`src/rtl/ift_mem_arb_pkg.sv`:
```
// ============================================================================
// Module  : ift_mem_arb_pkg
// Brief   : Shared constants, request record and taint helper for the
//           instruction/data SRAM arbiter.
// Revision: 1.0 - initial release
// ============================================================================
`default_nettype none

package ift_mem_arb_pkg;

  localparam int NumReq    = 2;
  localparam int ReqCore   = 0;
  localparam int ReqLoader = 1;

  // Request record at the default 32-bit address / 64-bit data configuration.
  typedef struct packed {
    logic        we;
    logic [31:0] addr;
    logic [63:0] wdata;
    logic [7:0]  strb;
  } mem_req_t;

  // Taint of (a | b): a tainted operand only matters when the other side
  // does not already force the result high.
  function automatic logic or_taint2(input logic a, input logic a_t0,
                                     input logic b, input logic b_t0);
    return (a_t0 & ~b) | (b_t0 & ~a) | (a_t0 & b_t0);
  endfunction

endpackage

`default_nettype wire

```
`src/rtl/ift_arb_wait_cnt.sv`:
```
// ============================================================================
// Module  : ift_arb_wait_cnt
// Brief   : Saturating starvation counter with synchronous clear.
// Revision: 1.0 - initial release
// ============================================================================
`default_nettype none

module ift_arb_wait_cnt #(
  parameter int unsigned MaxWait = 15
) (
  input  logic clk_i,
  input  logic rst_ni,
  input  logic clr_i,
  input  logic inc_i,
  output logic at_max_o
);

  localparam logic [7:0] c_max = 8'(MaxWait);

  logic [7:0] r_cnt;
  logic       w_at_max;

  assign w_at_max = (r_cnt == c_max);
  assign at_max_o = w_at_max;

  always_ff @(posedge clk_i or negedge rst_ni) begin
    if (!rst_ni) begin
      r_cnt <= '0;
    end else if (clr_i) begin
      r_cnt <= '0;
    end else if (inc_i && !w_at_max) begin
      r_cnt <= r_cnt + 8'd1;
    end
  end

endmodule

`default_nettype wire

```
`src/rtl/ift_mem_arbiter.sv`:
```
// ============================================================================
// Module  : ift_mem_arbiter
// Brief   : Fixed-priority two-requester SRAM arbiter with bounded starvation
//           of the loader port and taint propagation on every field.
// Revision: 1.0 - initial release
// ============================================================================
`default_nettype none

module ift_mem_arbiter
  import ift_mem_arb_pkg::*;
#(
  parameter int unsigned AddrWidth = 32,
  parameter int unsigned DataWidth = 64,
  parameter int unsigned StrbWidth = DataWidth >> 3,
  parameter int unsigned MaxWait   = 15
) (
  input  logic                                clk_i,
  input  logic                                rst_ni,

  input  logic [NumReq-1:0]                   req_i,
  input  logic [NumReq-1:0]                   we_i,
  input  logic [NumReq-1:0][AddrWidth-1:0]    addr_i,
  input  logic [NumReq-1:0][DataWidth-1:0]    wdata_i,
  input  logic [NumReq-1:0][StrbWidth-1:0]    strb_i,
  output logic [NumReq-1:0]                   gnt_o,
  output logic [NumReq-1:0]                   rvalid_o,
  output logic [DataWidth-1:0]                rdata_o,

  input  logic [NumReq-1:0]                   req_i_t0,
  input  logic [NumReq-1:0]                   we_i_t0,
  input  logic [NumReq-1:0][AddrWidth-1:0]    addr_i_t0,
  input  logic [NumReq-1:0][DataWidth-1:0]    wdata_i_t0,
  input  logic [NumReq-1:0][StrbWidth-1:0]    strb_i_t0,
  output logic [NumReq-1:0]                   gnt_o_t0,
  output logic [NumReq-1:0]                   rvalid_o_t0,
  output logic [DataWidth-1:0]                rdata_o_t0,

  output logic                                mem_req_o,
  output logic                                mem_we_o,
  output logic [AddrWidth-1:0]                mem_addr_o,
  output logic [DataWidth-1:0]                mem_wdata_o,
  output logic [StrbWidth-1:0]                mem_strb_o,
  input  logic [DataWidth-1:0]                mem_rdata_i,

  output logic                                mem_req_o_t0,
  output logic                                mem_we_o_t0,
  output logic [AddrWidth-1:0]                mem_addr_o_t0,
  output logic [DataWidth-1:0]                mem_wdata_o_t0,
  output logic [StrbWidth-1:0]                mem_strb_o_t0,
  input  logic [DataWidth-1:0]                mem_rdata_i_t0
);

  logic              w_at_max;
  logic              w_force1;
  logic              w_any;
  logic              w_sel;
  logic              w_rd_gnt;
  logic              w_wait_inc;
  logic              w_wait_clr;
  logic [NumReq-1:0] w_gnt;

  logic              r_pend;
  logic              r_owner;
  logic [NumReq-1:0] r_gnt_t0;

  // ---------------------------------------------------------------- arbitration
  assign w_force1 = req_i[ReqLoader] & w_at_max;
  assign w_any    = |req_i;

  always_comb begin
    w_gnt = '0;
    if (w_force1) begin
      w_gnt[ReqLoader] = 1'b1;
    end else if (req_i[ReqCore]) begin
      w_gnt[ReqCore] = 1'b1;
    end else if (req_i[ReqLoader]) begin
      w_gnt[ReqLoader] = 1'b1;
    end
  end

  assign w_sel = w_gnt[ReqLoader];
  assign gnt_o = w_gnt;

  assign w_wait_inc = req_i[ReqLoader] & ~w_gnt[ReqLoader];
  assign w_wait_clr = w_gnt[ReqLoader] | ~req_i[ReqLoader];

  ift_arb_wait_cnt #(
    .MaxWait (MaxWait)
  ) u_wait_cnt (
    .clk_i    (clk_i),
    .rst_ni   (rst_ni),
    .clr_i    (w_wait_clr),
    .inc_i    (w_wait_inc),
    .at_max_o (w_at_max)
  );

  // ---------------------------------------------------------------- request mux
  always_comb begin
    mem_we_o       = 1'b0;
    mem_addr_o     = '0;
    mem_wdata_o    = '0;
    mem_strb_o     = '0;
    mem_we_o_t0    = 1'b0;
    mem_addr_o_t0  = '0;
    mem_wdata_o_t0 = '0;
    mem_strb_o_t0  = '0;
    if (w_any) begin
      mem_we_o       = we_i[w_sel];
      mem_addr_o     = addr_i[w_sel];
      mem_wdata_o    = wdata_i[w_sel];
      mem_strb_o     = strb_i[w_sel];
      mem_we_o_t0    = we_i_t0[w_sel];
      mem_addr_o_t0  = addr_i_t0[w_sel];
      mem_wdata_o_t0 = wdata_i_t0[w_sel];
      mem_strb_o_t0  = strb_i_t0[w_sel];
    end
  end

  assign mem_req_o    = w_any;
  assign mem_req_o_t0 = or_taint2(req_i[ReqCore], req_i_t0[ReqCore],
                                  req_i[ReqLoader], req_i_t0[ReqLoader]);

  // A grant is tainted by its own request or by a tainted competing request.
  for (genvar gi = 0; gi < NumReq; gi++) begin : g_gnt_t0
    assign gnt_o_t0[gi] = req_i_t0[gi] | (req_i[NumReq-1-gi] & req_i_t0[NumReq-1-gi]);
  end

  // ---------------------------------------------------------------- response path
  assign w_rd_gnt = w_any & ~we_i[w_sel];

  always_ff @(posedge clk_i or negedge rst_ni) begin
    if (!rst_ni) begin
      r_pend   <= 1'b0;
      r_owner  <= 1'b0;
      r_gnt_t0 <= '0;
    end else begin
      r_pend   <= w_rd_gnt;
      r_gnt_t0 <= gnt_o_t0;
      if (w_rd_gnt) begin
        r_owner <= w_sel;
      end
    end
  end

  always_comb begin
    rvalid_o    = '0;
    rvalid_o_t0 = '0;
    rdata_o     = '0;
    rdata_o_t0  = '0;
    if (r_pend) begin
      rvalid_o[r_owner]    = 1'b1;
      rvalid_o_t0[r_owner] = r_gnt_t0[r_owner];
      rdata_o              = mem_rdata_i;
      rdata_o_t0           = mem_rdata_i_t0;
    end
  end

endmodule

`default_nettype wire

```
`config.mk`:
```
export PLATFORM = asap7
export DESIGN_NAME = ift_mem_arbiter
export DESIGN_NICKNAME = d
export VERILOG_FILES = /design/src/rtl/ift_mem_arb_pkg.sv /design/src/rtl/ift_arb_wait_cnt.sv /design/src/rtl/ift_mem_arbiter.sv
export SDC_FILE = /design/constraint.sdc
export NUM_CORES = 1
export LEC_CHECK = 0
export BUFFER_PORTS_ARGS = -buffer_cell BUFx2_ASAP7_75t_R
export CAP_MARGIN = 25
export CELL_PAD_IN_SITES_DETAIL_PLACEMENT = 0
export CELL_PAD_IN_SITES_GLOBAL_PLACEMENT = 1
export CORE_AREA = 1.5 1.5 29.7 29.9
export CORNER = TC
export DETAILED_ROUTE_END_ITERATION = 10
export DIE_AREA = 0 0 31.2 31.4
export GPL_TIMING_DRIVEN = 0
export PLACE_DENSITY_LB_ADDON = 0.1
export SYNTH_ARGS = -nofsm -noshare
export SYNTH_HDL_FRONTEND = slang
export SYNTH_SLANG_ARGS = --single-unit
export TNS_END_PERCENT = 20
```
`constraint.sdc`:
```
# times in ps, capacitances in fF
create_clock -name clk_i -period 340 [get_ports clk_i]
set_clock_uncertainty 5 [all_clocks]
set_input_delay 51 -clock clk_i [delete_from_list [all_inputs] [get_ports clk_i]]
set_output_delay 51 -clock clk_i [all_outputs]
set_load 3 [all_outputs]
```
; Word-level counts from Yosys, hierarchy flattened
; Cells that the tools add are included.
[totals]
ff_bits = 12
output_inout_bits = 348
wordCells = 71
[classes]
add_sub_neg = 1
magnitude_cmp = 3
n_eq_ne = 1
n_mux = 39
n_bitwise = 18
reduce_logical = 5
[op_table]
columns = op, count
row1 = 2-to-1 mux 64 bit, 8
row2 = 2-to-1 mux 32 bit, 6
row3 = 2-to-1 mux 8 bit, 8
row4 = 2-to-1 mux 1 bit, 14
row5 = adder 8 x 1 -> 8 bit (second input constant), 1
row6 = AND 1 bit, 8
row7 = == test 8 x 4 -> 1 bit (second input constant), 1
row8 = bitwise OR 1 bit, 5
row9 = < comparator 1 x 2 -> 1 bit (second input constant), 2
row10 = 2-to-1 mux 2 bit, 2
row11 = inverter 1 bit, 4
row12 = AND 2 bit, 1
row13 = logical AND 1 bit, 2
row14 = nonzero test 2 bit, 1
row15 = OR reduction 2 bit, 1
row16 = demux 1 bit (select 1 bit), 1
row17 = greater-or-equal comparator 1 bit (second input constant), 1
row18 = logical NOT 1 bit, 1

; Longest topological paths before layout
; Gate-level depths: netlist of the first run.
[depth]
depth_word = 8
depth_mapped = 8
mapped_depth_nobuf = 3

; Hierarchy
; A second synthesis of the first run with hierarchy kept.
[unflattened]
hier_cells = 469
hier_area_um2 = 56.352
[by_module_without_submodules]
columns = mod, instances, cells_per_inst, area_each_um2, seq_area_each_um2
row1 = ift_mem_arbiter, 1, 429, 50.111, 1.516
row2 = ift_arb_wait_cnt, 1, 40, 6.240, 3.033

; Worst setup path before layout of the first run
; Ideal clock, no wire load.
[synth_timing]
path_type = flip-flop to output port
from = register u_wait_cnt.r_cnt[1]
to = output mem_addr_o_t0[0]
arrival_time_ps = 262.6
required_time_ps = 284.0
path_slack_ps = 21.4
path_stages_with_launch = 8
n_path_buf = 4
path_cell_list = DFFASRHQNx1 OR4x1 BUFx3 OA31x2 BUFx6f BUFx12f BUFx12f OAI22x1
[synth_between]
elab_chain_cells = 6
[synth_rtl]
columns = item, line
row1 = start: declaration, ift_arb_wait_cnt.sv:20  ; logic [7:0] r_cnt;
row2 = start signal: assignment, ift_arb_wait_cnt.sv:32  ; r_cnt <= r_cnt + 8'd1;
row3 = == test 8 x 4 -> 1 bit, ift_arb_wait_cnt.sv:23  ; assign w_at_max = (r_cnt == c_max);
row4 = AND 1 bit, ift_mem_arbiter.sv:67  ; assign w_force1 = req_i[ReqLoader] & w_at_max;
row5 = 2-to-1 mux 1 bit, ift_mem_arbiter.sv:72  ; if (w_force1) begin
row6 = 2-to-1 mux 32 bit (implied by the code) (2 in series), ift_mem_arbiter.sv:113  ; mem_addr_o_t0 = addr_i_t0[w_sel];
row7 = 2-to-1 mux 32 bit, ift_mem_arbiter.sv:107  ; if (w_any) begin
row8 = end: declaration, ift_mem_arbiter.sv:47  ; output logic [AddrWidth-1:0] mem_addr_o_t0,
; Every way passes these cells. The select of a mux whose other input is x is not followed.

; Final worst setup path of the first run
[layout_timing]
from = register u_wait_cnt.r_cnt[3]
to = output mem_addr_o_t0[26]
; Same word-level chain as after synthesis.

==> summary.txt, run 1 <==
Status
  • Run status: finished with violations
  • Failing checks: negative setup slack

Floorplan
  • Die Area: 980 um2
  • Die height: 31.4 um
  • Die Wd: 31.2 um
  • Row count: 104
  • Ports: 902
  • Initial core utilization: 11.5%
  • Core Area: 792 um2

Setup path
  • Crit-path cells: OR4x1, OA31x2, BUFx16f, BUFx6f, BUFx12f, OAI22x1, BUFx3
  • Critical path startpoint category: register
  • Crit end category: output pin
  • Worst Path Arrival: 334 ps
  • Crit path max fanout: 6
  • Largest delay contributor family on the critical path: buffers and inverters
  • Critical Path RT: 284 ps
  • Critical path type: reg2out
  • Crit path buf inv count: 4
  • Slowest stage delay, CP: 69 ps
  • Slowest CP cell: DFFASRHQNx1

Detailed routing
  • DR WL/cell: 3.38 um
  • Wl on M2: 2150 um
  • DR vias/cell: 5.86
  • # DRC: 0
  • M4 WL: 1220 um
  • Final antenna-violating net count: 0
  • Drt total wl: 7180 um
  • Vias: 12,433
  • DR iter-0 viols: 149
  • DR pass1 iterations: 4
  • M3 wire length: 2760 um

Timing
  • Final Hold Fails: 0
  • Fin crit share: 115%
  • Least-Margin Pin Slew: 78.0 ps
  • Tmin final: 390 ps
  • Final setup vio count: 211
  • Max Slew Vio Count: 0
  • RSZ-0062 raised after global routing: yes
  • Relative slew slack: 75.6%
  • Achievable Freq: 2.57 GHz
  • Final Worst Setup Slack: -49.5 ps

Placed design
  • Port bufs: 900
  • Placed Area: 164 um2
  • Gpl congestion: 0.628
  • Dpl hpwl: 6410 um

Layout
  • Fillers: 3,998
  • Sequential Area: 4.55 um2
  • Layout area overhead: 91.9%
  • Area of the multi-input gates: 65.1 um2
  • Nets: 2,416
  • Final instance area: 174 um2
  • ANT cells: 0
  • Share of layout cells above drive strength 1: 62.7%

Power
  • Pwr Density: 3890 nW/um2
  • Total power: 0.676 mW
  • Leak Pwr: 154 nW
  • Peak VDD IR: 1560 uV

CTS
  • Hold_buf cts: 0
  • CTS Sinks: 12
  • Longest Clk Path Bufs: 2
  • Clock latency on the worst-skew pair: 43 ps
  • Clk Tree Root Cell: BUFx8
  • Clock-pin transition on the worst setup and hold timing paths: 12 ps
  • Num CTS Buffers: 3
  • CTS H-Tree Depth: 1
  • CTS tree: done

Logic synthesis
  • Post-Syn Instances: 914
  • Register area share after synthesis: 5.02%
  • Post-synthesis cell area: 90.6 um2
  • Post-synthesis cell type count: 27
  • Syn_area_per_cell: 0.0992 um2
  • FF+latch count, synth: 12
  • YS warnings: 1

Global routing
  • Global-route wire length before repair: 9340 um
  • Largest net degree at the start of global routing: 16
  • GRT Util Overall: 8.26%
  • Number of global-route vias before repair: 11,793
  • Aggregate global routing overflow: 0

Min path
  • HP Class: in2async

Job
  • Max-cap violations: 0
[area by class of cell]
type | count | area share [%]
tap | 261 | 4.38
sequential | 12 | 2.62
clock buffer | 4 | 0.402
buffer | 87 | 6.99
timing repair buffer | 936 | 42.4
multi-input combinational | 591 | 37.4
inverter | 219 | 5.53
tie | 12 | 0.302
[sequential cells by signal (all words and copies together), names as in the netlist]
| signal | flops |
|---|---|
| r_gnt_t0 | 2 |
| r_owner | 1 |
| r_pend | 1 |
| u_wait_cnt.r_cnt | 8 |
[stage by stage]
step | util (%) | hold slack (ps) | setup WS, ps | instances | setup TNS [ps]
finish | 22.0 | 5.91 | -49.5 | 2122 | -7883
global route | 22.0 | 6.27 | -61.7 | 2122 | -10681
CTS | 21.6 | 6.19 | -58.7 | 2106 | -9472
detailed placement | 20.8 | 53.9 | -31.6 | 2086 | -4094
global placement | 20.8 | 54.1 | -33.8 | 2086 | -4115
floorplan | - | 24.8 | 21.4 | 925 | 0
[cells in the final DEF (no fill, tap or decap), types with 2 or more instances in the layout]
cell	count
AND5x1	2
DFFASRHQNx1	12
BUFx6f	22
OR2x2	2
XOR2x2	2
BUFx3	222
AO21x1	3
BUFx8	4
BUFx2	740
NAND2x1	215
OAI22x1	211
AND3x1	4
NOR2x1	2
INVx1	218
TIEHIx1	12
BUFx4f	6
AO31x2	2
BUFx12f	31
OAI21x1	3
AND2x2	129
AND4x1	5
OR3x1	5
[report_power, final]
group          leakage, nW  switching (mW)  internal (mW)
clock network        0.955          0.0156         0.0396
logic                  151           0.302          0.289
registers             1.85         0.00145         0.0283
[kinds of logic (layout without fill, tap and decap cells)]
family                 count (synthesis)  after routing  synth area share, %
buffers and inverters                310           1246                 23.2
AO/OA/AOI/OAI                        222            222                 35.6
AND/OR/NAND/NOR                      367            367                 35.7
other                                  1             12               0.0483
flip-flops                            12             12                 5.02
XOR/XNOR                               2              2                0.354
[cell usage after synthesis (all sizes together)]
master | count | share of area (%)
NOR3 | 1 | 0.18
OA31 | 1 | 0.24
TIEHI | 1 | 0.048
DFFASRHQN | 12 | 5.0
OR2 | 2 | 0.19
OAI21 | 3 | 0.39
AND5 | 2 | 0.26
INV | 219 | 11
NAND2 | 215 | 21
AO21 | 3 | 0.29
BUF | 91 | 13
AND4 | 5 | 0.56
AO31 | 2 | 0.51
NOR2 | 2 | 0.19
OR5 | 1 | 0.13
OAI22 | 211 | 34
XOR2 | 2 | 0.35
OR4 | 1 | 0.11
OR3 | 5 | 0.48
AND2 | 129 | 12
OA22 | 1 | 0.16
AND3 | 4 | 0.39
OA21 | 1 | 0.11
[layer usage]
layer	vias up	track usage [%]
M6	2	0
M4	582	7.14
M5	4	6.60
M2	5870	13.5
M3	1196	14.2
M7	-	0
M1	4779	-
[repair_timing]
item / CTS / global route
gates cloned: 5 / 3
endpoints found under the hold margin: 0 / 0
pin swaps: 2 / 11
setup endpoints to repair: 212 / 306
resized for setup: 228 / 47
setup buffers: 12 / 17
[worst paths after layout]
check                                         start             endpoint  slack, ps  cells after the start
worst min-delay path                         rst_ni  u_wait_cnt.r_cnt[7]          6                      1
worst max-delay path            u_wait_cnt.r_cnt[3]    mem_addr_o_t0[26]        -50                      7
worst min register to register  u_wait_cnt.r_cnt[7]  u_wait_cnt.r_cnt[7]         83                      3
min in group clk_i                          we_i[0]               r_pend         23                      2
max in group asynchronous                    rst_ni  u_wait_cnt.r_cnt[4]        310                      1
worst max register to register  u_wait_cnt.r_cnt[3]               r_pend         65                      5
Note: power is estimated with default switching activity, not from simulation.
==> inputs of run 2 (changes only) <==
--- a/config.mk
+++ b/config.mk
@@ -5,14 +5,15 @@
 export SDC_FILE = /design/constraint.sdc
 export NUM_CORES = 1
 export LEC_CHECK = 0
+export ABC_AREA = 1
 export BUFFER_PORTS_ARGS = -buffer_cell BUFx2_ASAP7_75t_R
 export CAP_MARGIN = 25
 export CELL_PAD_IN_SITES_DETAIL_PLACEMENT = 0
 export CELL_PAD_IN_SITES_GLOBAL_PLACEMENT = 1
-export CORE_AREA = 1.5 1.5 29.7 29.9
+export CORE_AREA = 1.5 1.5 29.4 29.6
 export CORNER = TC
 export DETAILED_ROUTE_END_ITERATION = 10
-export DIE_AREA = 0 0 31.2 31.4
+export DIE_AREA = 0 0 30.9 31.1
 export GPL_TIMING_DRIVEN = 0
 export PLACE_DENSITY_LB_ADDON = 0.1
 export SYNTH_ARGS = -nofsm -noshare
==> run 2 against run 1 <==
Effect of this change:
- worst setup slack improved by 5.3 ps
- non-clock buffer count decreased by 14
- synthesized cell count decreased by 22%
- critical path type unchanged
- wire length decreased by 8.6%
- sequential share of layout area increased by 0.19 points
- the flow still finishes with violations (negative setup slack)
- critical path depth increased by 3
- first-iteration DRC count decreased by 48%
- sequential cell count unchanged
- design area decreased by 6.9%
==> summary.txt, run 2 <==
Global routing
  • Global-route wire length before repair: 8460 um
  • GR peak layer: M3
  • GRT M3 Usage: 12.6%
  • GRT Util Overall: 7.60%
  • M4 Track Usage GR: 6.88%
  • Grt M2 use: 12.3%
  • Aggregate global routing overflow: 0
  • Largest net degree at the start of global routing: 13
  • Number of global-route vias before repair: 10,886

Placed design
  • Port bufs: 901
  • Dpl hpwl: 5890 um
  • Pre-CTS WS: -26.6 ps
  • Gpl congestion: 0.625

Detailed routing
  • Final antenna-violating net count: 0
  • DR vias/cell: 5.93
  • Vias: 11,318
  • Drt total wl: 6560 um
  • DR WL/cell: 3.44 um
  • # DRC: 0
  • DR pass1 iterations: 4
  • DR iter-0 viols: 77

Timing
  • RSZ-0062 raised after global routing: yes
  • Fin crit share: 113%
  • Relative slew slack: 81.0%
  • Final setup vio count: 211
  • Least-Margin Pin Slew: 60.9 ps
  • Tmin final: 384 ps
  • Achievable Freq: 2.60 GHz
  • Max Slew Vio Count: 0
  • Final Worst Setup Slack: -44.2 ps
  • Final Hold Fails: 0

Logic synthesis
  • Dominant cell type by area after synthesis: OA21x2
  • Register area share after synthesis: 6.34%
  • Post-synthesis cell type count: 21
  • FF+latch count, synth: 12
  • Dominant synthesized flop cell: DFFASRHQNx1
  • Post-Syn Instances: 712
  • YS warnings: 1
  • Post-synthesis cell area: 71.7 um2
  • Syn_area_per_cell: 0.101 um2
  • Most frequent cell after synthesis: OA21x2
  • Ranking of synthesized cells by area: OA21x2 (60%), AND2x2 (16%), DFFASRHQNx1 (6.3%)
  • Synth top area share: 59.9%
  • Most frequent cells after synthesis: OA21x2 (421), AND2x2 (131), BUFx2 (48), BUFx3 (24), INVx1 (20)
  • Synth async-reset ratio: 100%

Min path
  • HP Class: in2async

Layout
  • Most flop-heavy register: u_wait_cnt.r_cnt
  • Layout area overhead: 126%
  • Most common cell after layout, fill and taps aside: BUFx2
  • ANT cells: 0
  • Max FFs per register: 8
  • Final core occ: 20.9%
  • Nets: 2,207
  • Share of layout cells above drive strength 1: 95.2%
  • Fillers: 3,716
  • Most frequent cells in the layout: BUFx2 (816), OA21x2 (421), AND2x2 (131), BUFx6f (129), BUFx3 (34)
  • Largest registers: u_wait_cnt.r_cnt x8, r_gnt_t0 x2

Floorplan
  • Initial core utilization: 9.26%
  • Die Area: 961 um2
  • Die Wd: 30.9 um
  • Row count: 103
  • Ports: 902
  • Core Area: 775 um2
  • Die height: 31.1 um

Setup path
  • Crit-path cells: NAND2x1, NOR2x1, NAND2x1, OAI21x1, BUFx6f, BUFx12f, BUFx12f, OA21x2, OA21x2, BUFx6f
  • Slowest stage delay, CP: 69 ps
  • Largest delay contributor family on the critical path: buffers and inverters
  • Slowest CP cell: DFFASRHQNx1
  • Critical path type: reg2out
  • Crit end category: output pin
  • Crit path max fanout: 10
  • Critical path launch point: u_wait_cnt.r_cnt[4]
  • Critical Path RT: 284 ps
  • Critical path startpoint category: register
  • Worst R2R Start: u_wait_cnt.r_cnt[4]
  • Worst Path Arrival: 328 ps
  • Crit path buf inv count: 4

CTS
  • Hold_buf cts: 0
  • Clk Tree Root Cell: BUFx8
  • Clock latency on the worst-skew pair: 44 ps
  • Longest Clk Path Bufs: 2
  • CTS tree: done
  • CTS Sinks: 12
  • Num CTS Buffers: 3
  • CTS H-Tree Depth: 1
  • Clock-pin transition on the worst setup and hold timing paths: 12 ps

Power
  • Peak VDD IR: 2670 uV
  • Pwr Density: 4650 nW/um2
  • Leak Pwr: 167 nW

Job
  • Max-cap violations: 0

Status
  • Failing checks: negative setup slack
  • Run status: finished with violations
run 2: cell types whose count changed after synthesis, moves of 5 or more:
cell	delta
OA21x2	+420
OAI22x1	-211
NAND2x1	-202
INVx1	-199
BUFx12f	-20
BUFx3	+19
BUFx4f	-19
BUFx6f	+10
AND3x1	+5
AND4x1	-5
run 2: stage by stage:
stage / TNS (ps) / power, mW / instance area [um2] / std cells / hold slack (ps)
floorplan: 0 / 0.363 / 72.2 / 723 / 24.8
global route: -11231 / 0.786 / 162 / 1910 / 5.78
finish: -8293 / 0.753 / 162 / 1910 / 5.15
global placement: -2466 / 0.628 / 145 / 1882 / 54.0
detailed placement: -2890 / 0.624 / 145 / 1882 / 54.1
CTS: -9901 / 0.715 / 152 / 1894 / 5.97
run 2: cell families (layout without fill, tap and decap cells):
logic type | count (synthesis) | after routing | share of synthesized area [%]
buf+inv | 105 | 1034 | 11.5
compound gates | 428 | 428 | 61.0
other cells | 1 | 12 | 0.0610
flops | 12 | 12 | 6.34
simple gates | 166 | 166 | 21.1
run 2: worst register-to-register path, delay by kind of cell (launching register included):
kind | cells | stage delay [ps]
simple gates | 4 | 68
buf+inv | 4 | 94
flops | 1 | 69
compound gates | 3 | 39
run 2: area by class of cell:
cell class                      count  area [um2]  area share [%]
Buffer                             84        12.1            7.50
Clock buffer                        4       0.700           0.432
Inverter                           21       0.948           0.585
Multi-Input combinational cell    594        58.9            36.3
Sequential cell                    12        4.55            2.81
Tap cell                          258        7.52            4.65
Tie cell                           12       0.525           0.324
Timing Repair Buffer              925        76.7            47.4
run 2: path summary, 6_finish.rpt:
kind | endpoint | slack, ps | depth (start not counted)
worst min register to register | r_owner | 68 | 1
worst min-delay path | u_wait_cnt.r_cnt[7] | 5 | 1
worst max-delay path | mem_addr_o[24] | -44 | 10
worst max register to register | r_owner | 46 | 11
min in group clk_i | u_wait_cnt.r_cnt[0] | 30 | 2
max in group asynchronous | r_owner | 309 | 1
run 2: what timing repair did:
action	4_1_cts	5_1_grt
gates cloned	1	12
resized for setup	147	214
pin swaps	1	16
setup endpoints to repair	212	297
setup buffers	7	4
run 2: where the power goes:
part / internal (mW) / total (mW) / switching (mW) / leakage, nW
Clock: 0.0396 / 0.0554 / 0.0157 / 0.955
Sequential: 0.0285 / 0.0303 / 0.00175 / 1.85
Combinational: 0.390 / 0.667 / 0.277 / 164
Total: 0.458 / 0.753 / 0.295 / 167
run 2: metal layers:
layer	up-vias	wire length [um]
M7	-	0
M6	0	0
M5	4	1040
M4	547	1150
M3	1155	2440
M2	5275	1940
M1	4337	-
==> inputs of run 3 (changes only) <==
--- a/config.mk
+++ b/config.mk
@@ -5,16 +5,15 @@
 export SDC_FILE = /design/constraint.sdc
 export NUM_CORES = 1
 export LEC_CHECK = 0
-export ABC_AREA = 1
+export ABC_AREA = 0
 export BUFFER_PORTS_ARGS = -buffer_cell BUFx2_ASAP7_75t_R
 export CAP_MARGIN = 25
 export CELL_PAD_IN_SITES_DETAIL_PLACEMENT = 0
 export CELL_PAD_IN_SITES_GLOBAL_PLACEMENT = 1
-export CORE_AREA = 1.5 1.5 29.4 29.6
+export CORE_AREA = 1 1 30.1 30.3
 export CORNER = TC
 export DETAILED_ROUTE_END_ITERATION = 10
-export DIE_AREA = 0 0 30.9 31.1
-export GPL_TIMING_DRIVEN = 0
+export DIE_AREA = 0 0 31.1 31.3
 export PLACE_DENSITY_LB_ADDON = 0.1
 export SYNTH_ARGS = -nofsm -noshare
 export SYNTH_HDL_FRONTEND = slang
==> run 3 against run 2 <==
Effect of this change:
- die area up 1.3%
- clock-buffer cell count decreased by 1
- the run still ends with negative setup slack unresolved
- total power is 14% lower
- critical endpoint is now mem_wdata_o_t0[32]
- worst hold slack improved by 0.93 ps
- largest power group unchanged
- via count grew 6.7%
- final cell count up 9.0%
- fmax grew 4.7%
- worst setup slack gained 17 ps
==> summary.txt, run 3 (same netlist as run 1, synthesis figures left out) <==
Status
  • Run status: finished with violations
  • Failing checks: negative setup slack

Setup path
  • Crit-path cells: OR4x1, OA31x2, BUFx10, OAI22x1, BUFx2
  • Slowest stage delay, CP: 61 ps
  • Crit end category: output pin
  • Crit path max fanout: 45
  • Worst Path Arrival: 311 ps
  • Critical Path RT: 284 ps
  • Crit path buf inv count: 2
  • Setup slack, reg-to-reg: 82 ps
  • Critical path startpoint category: register
  • Slowest CP cell: DFFASRHQNx1
  • R2r endpoint: r_owner
  • Worst R2R Start: u_wait_cnt.r_cnt[5]
  • Largest delay contributor family on the critical path: buffers and inverters
  • Critical path type: reg2out
  • Path depth of the worst reg2reg path: 6

Global routing
  • Largest net degree at the start of global routing: 88
  • Aggregate global routing overflow: 0
  • Global-route wire length before repair: 8740 um
  • Number of global-route vias before repair: 11,864
  • GRT Util Overall: 7.73%

Layout
  • Layout area overhead: 86.9%
  • ANT cells: 0
  • Max FFs per register: 8
  • Most common cell after layout, fill and taps aside: BUFx2
  • Fillers: 4,135
  • Most frequent cells in the layout: BUFx2 (762), INVx1 (218), NAND2x1 (215), OAI22x1 (211), BUFx3 (158)
  • Largest registers: u_wait_cnt.r_cnt x8, r_gnt_t0 x2
  • Final instance area: 169 um2
  • Share of layout cells above drive strength 1: 61.7%
  • Nets: 2,367
  • Most flop-heavy register: u_wait_cnt.r_cnt

CTS
  • Num CTS Buffers: 3
  • Clk Tree Root Cell: BUFx8
  • CTS H-Tree Depth: 1
  • CTS Sinks: 12
  • Clock-pin transition on the worst setup and hold timing paths: 12 ps
  • CTS tree: done
  • Hold_buf cts: 0
  • Clock latency on the worst-skew pair: 43 ps
  • Longest Clk Path Bufs: 2

Timing
  • Relative slew slack: 16.1%
  • RSZ-0062 raised after global routing: yes
  • Least-Margin Pin Slew: 269 ps
  • Max Slew Vio Count: 0
  • Final Hold Fails: 0
  • Final Worst Setup Slack: -27.0 ps
  • Final setup vio count: 212
  • Tmin final: 367 ps
  • Setup_tns: -3181 ps
  • Fin crit share: 108%
  • Achievable Freq: 2.73 GHz

Detailed routing
  • Drt total wl: 6690 um
  • Vias: 12,079
  • DR pass1 iterations: 4
  • DR WL/cell: 3.22 um
  • # DRC: 0
  • DR vias/cell: 5.80
  • Final antenna-violating net count: 0
  • DR iter-0 viols: 132

Floorplan
  • Initial core utilization: 10.7%
  • Row count: 108
  • Ports: 902
  • Core Area: 847 um2
  • Die Wd: 31.1 um
  • Die height: 31.3 um
  • Die Area: 973 um2

Power
  • Peak VDD IR: 719 uV
  • Leak Pwr: 148 nW
  • Pwr Density: 3800 nW/um2

Job
  • Max-cap violations: 0

Placed design
  • Port bufs: 901
  • Placed Area: 159 um2
  • Gpl congestion: 0.592
  • Dpl hpwl: 5840 um

Min path
  • HP Class: in2async
==> run 3: cell types whose count changed in the layout (fill, tap and decap cells not counted), sizes merged, moves of 5 or more <==
| cell | previous run | this run |
|---|---|---|
| NOR2 | 7 | 2 |
| AND4 | 0 | 5 |
| AND3 | 9 | 4 |
| NAND2 | 15 | 215 |
| OAI22 | 0 | 211 |
| BUF | 1013 | 977 |
| INV | 21 | 219 |
| OA21 | 421 | 1 |
==> run 3: per-layer routing <==
layer	global-route usage, %	part of all wire [%]	up-vias	wire, um
M7	0	0	-	0
M2	13.6	31	5719	2110
M1	-	-	4681	-
M6	0	0	0	0
M5	5.57	14	2	931
M4	6.72	17	551	1160
M3	12.9	37	1126	2500
==> run 3: repair_timing <==
item,CTS,global route
cloned,13,1
resized for setup,210,28
setup endpoints to repair,225,296
pin swaps,90,26
setup buffers,8,1
==> run 3: worst max-delay path by stage <==
stage | startpoint | to | slack [ps] | cells past startpoint
after floorplan | u_wait_cnt.r_cnt[1] | mem_addr_o_t0[0] | 21 | 7
after global placement | u_wait_cnt.r_cnt[7] | mem_strb_o[1] | 7 | 6
after detailed placement | u_wait_cnt.r_cnt[7] | mem_addr_o_t0[26] | 2 | 6
after CTS | u_wait_cnt.r_cnt[5] | mem_wdata_o[30] | -24 | 7
after global routing | u_wait_cnt.r_cnt[1] | mem_wdata_o[46] | -34 | 8
final | u_wait_cnt.r_cnt[3] | mem_wdata_o_t0[32] | -27 | 5
==> run 3: layout make-up <==
cell class	count	area [um2]	area share [%]
sequential	12	4.55	2.69
multi-input combinational	591	65.2	38.5
tie	12	0.525	0.310
timing repair buffer	974	81.1	47.9
inverter	219	9.61	5.67
clock buffer	3	0.525	0.310
tap	271	7.90	4.67
==> run 3: power by group <==
part	internal, mW	switching, mW
clock network	0.0299	0.0148
logic	0.276	0.294
registers	0.0283	0.00138
==> run 3: metrics by stage <==
stage	hold slack, ps	util (%)	setup slack [ps]	std cells	total power [mW]
after floorplan	24.8	-	21.4	925	0.334
after global placement	53.7	18.8	6.91	2056	0.567
after detailed placement	53.9	18.8	1.89	2056	0.565
after CTS	7.92	19.8	-23.7	2080	0.647
after global routing	7.43	20.0	-33.7	2082	0.674
final	6.09	20.0	-27.0	2082	0.644
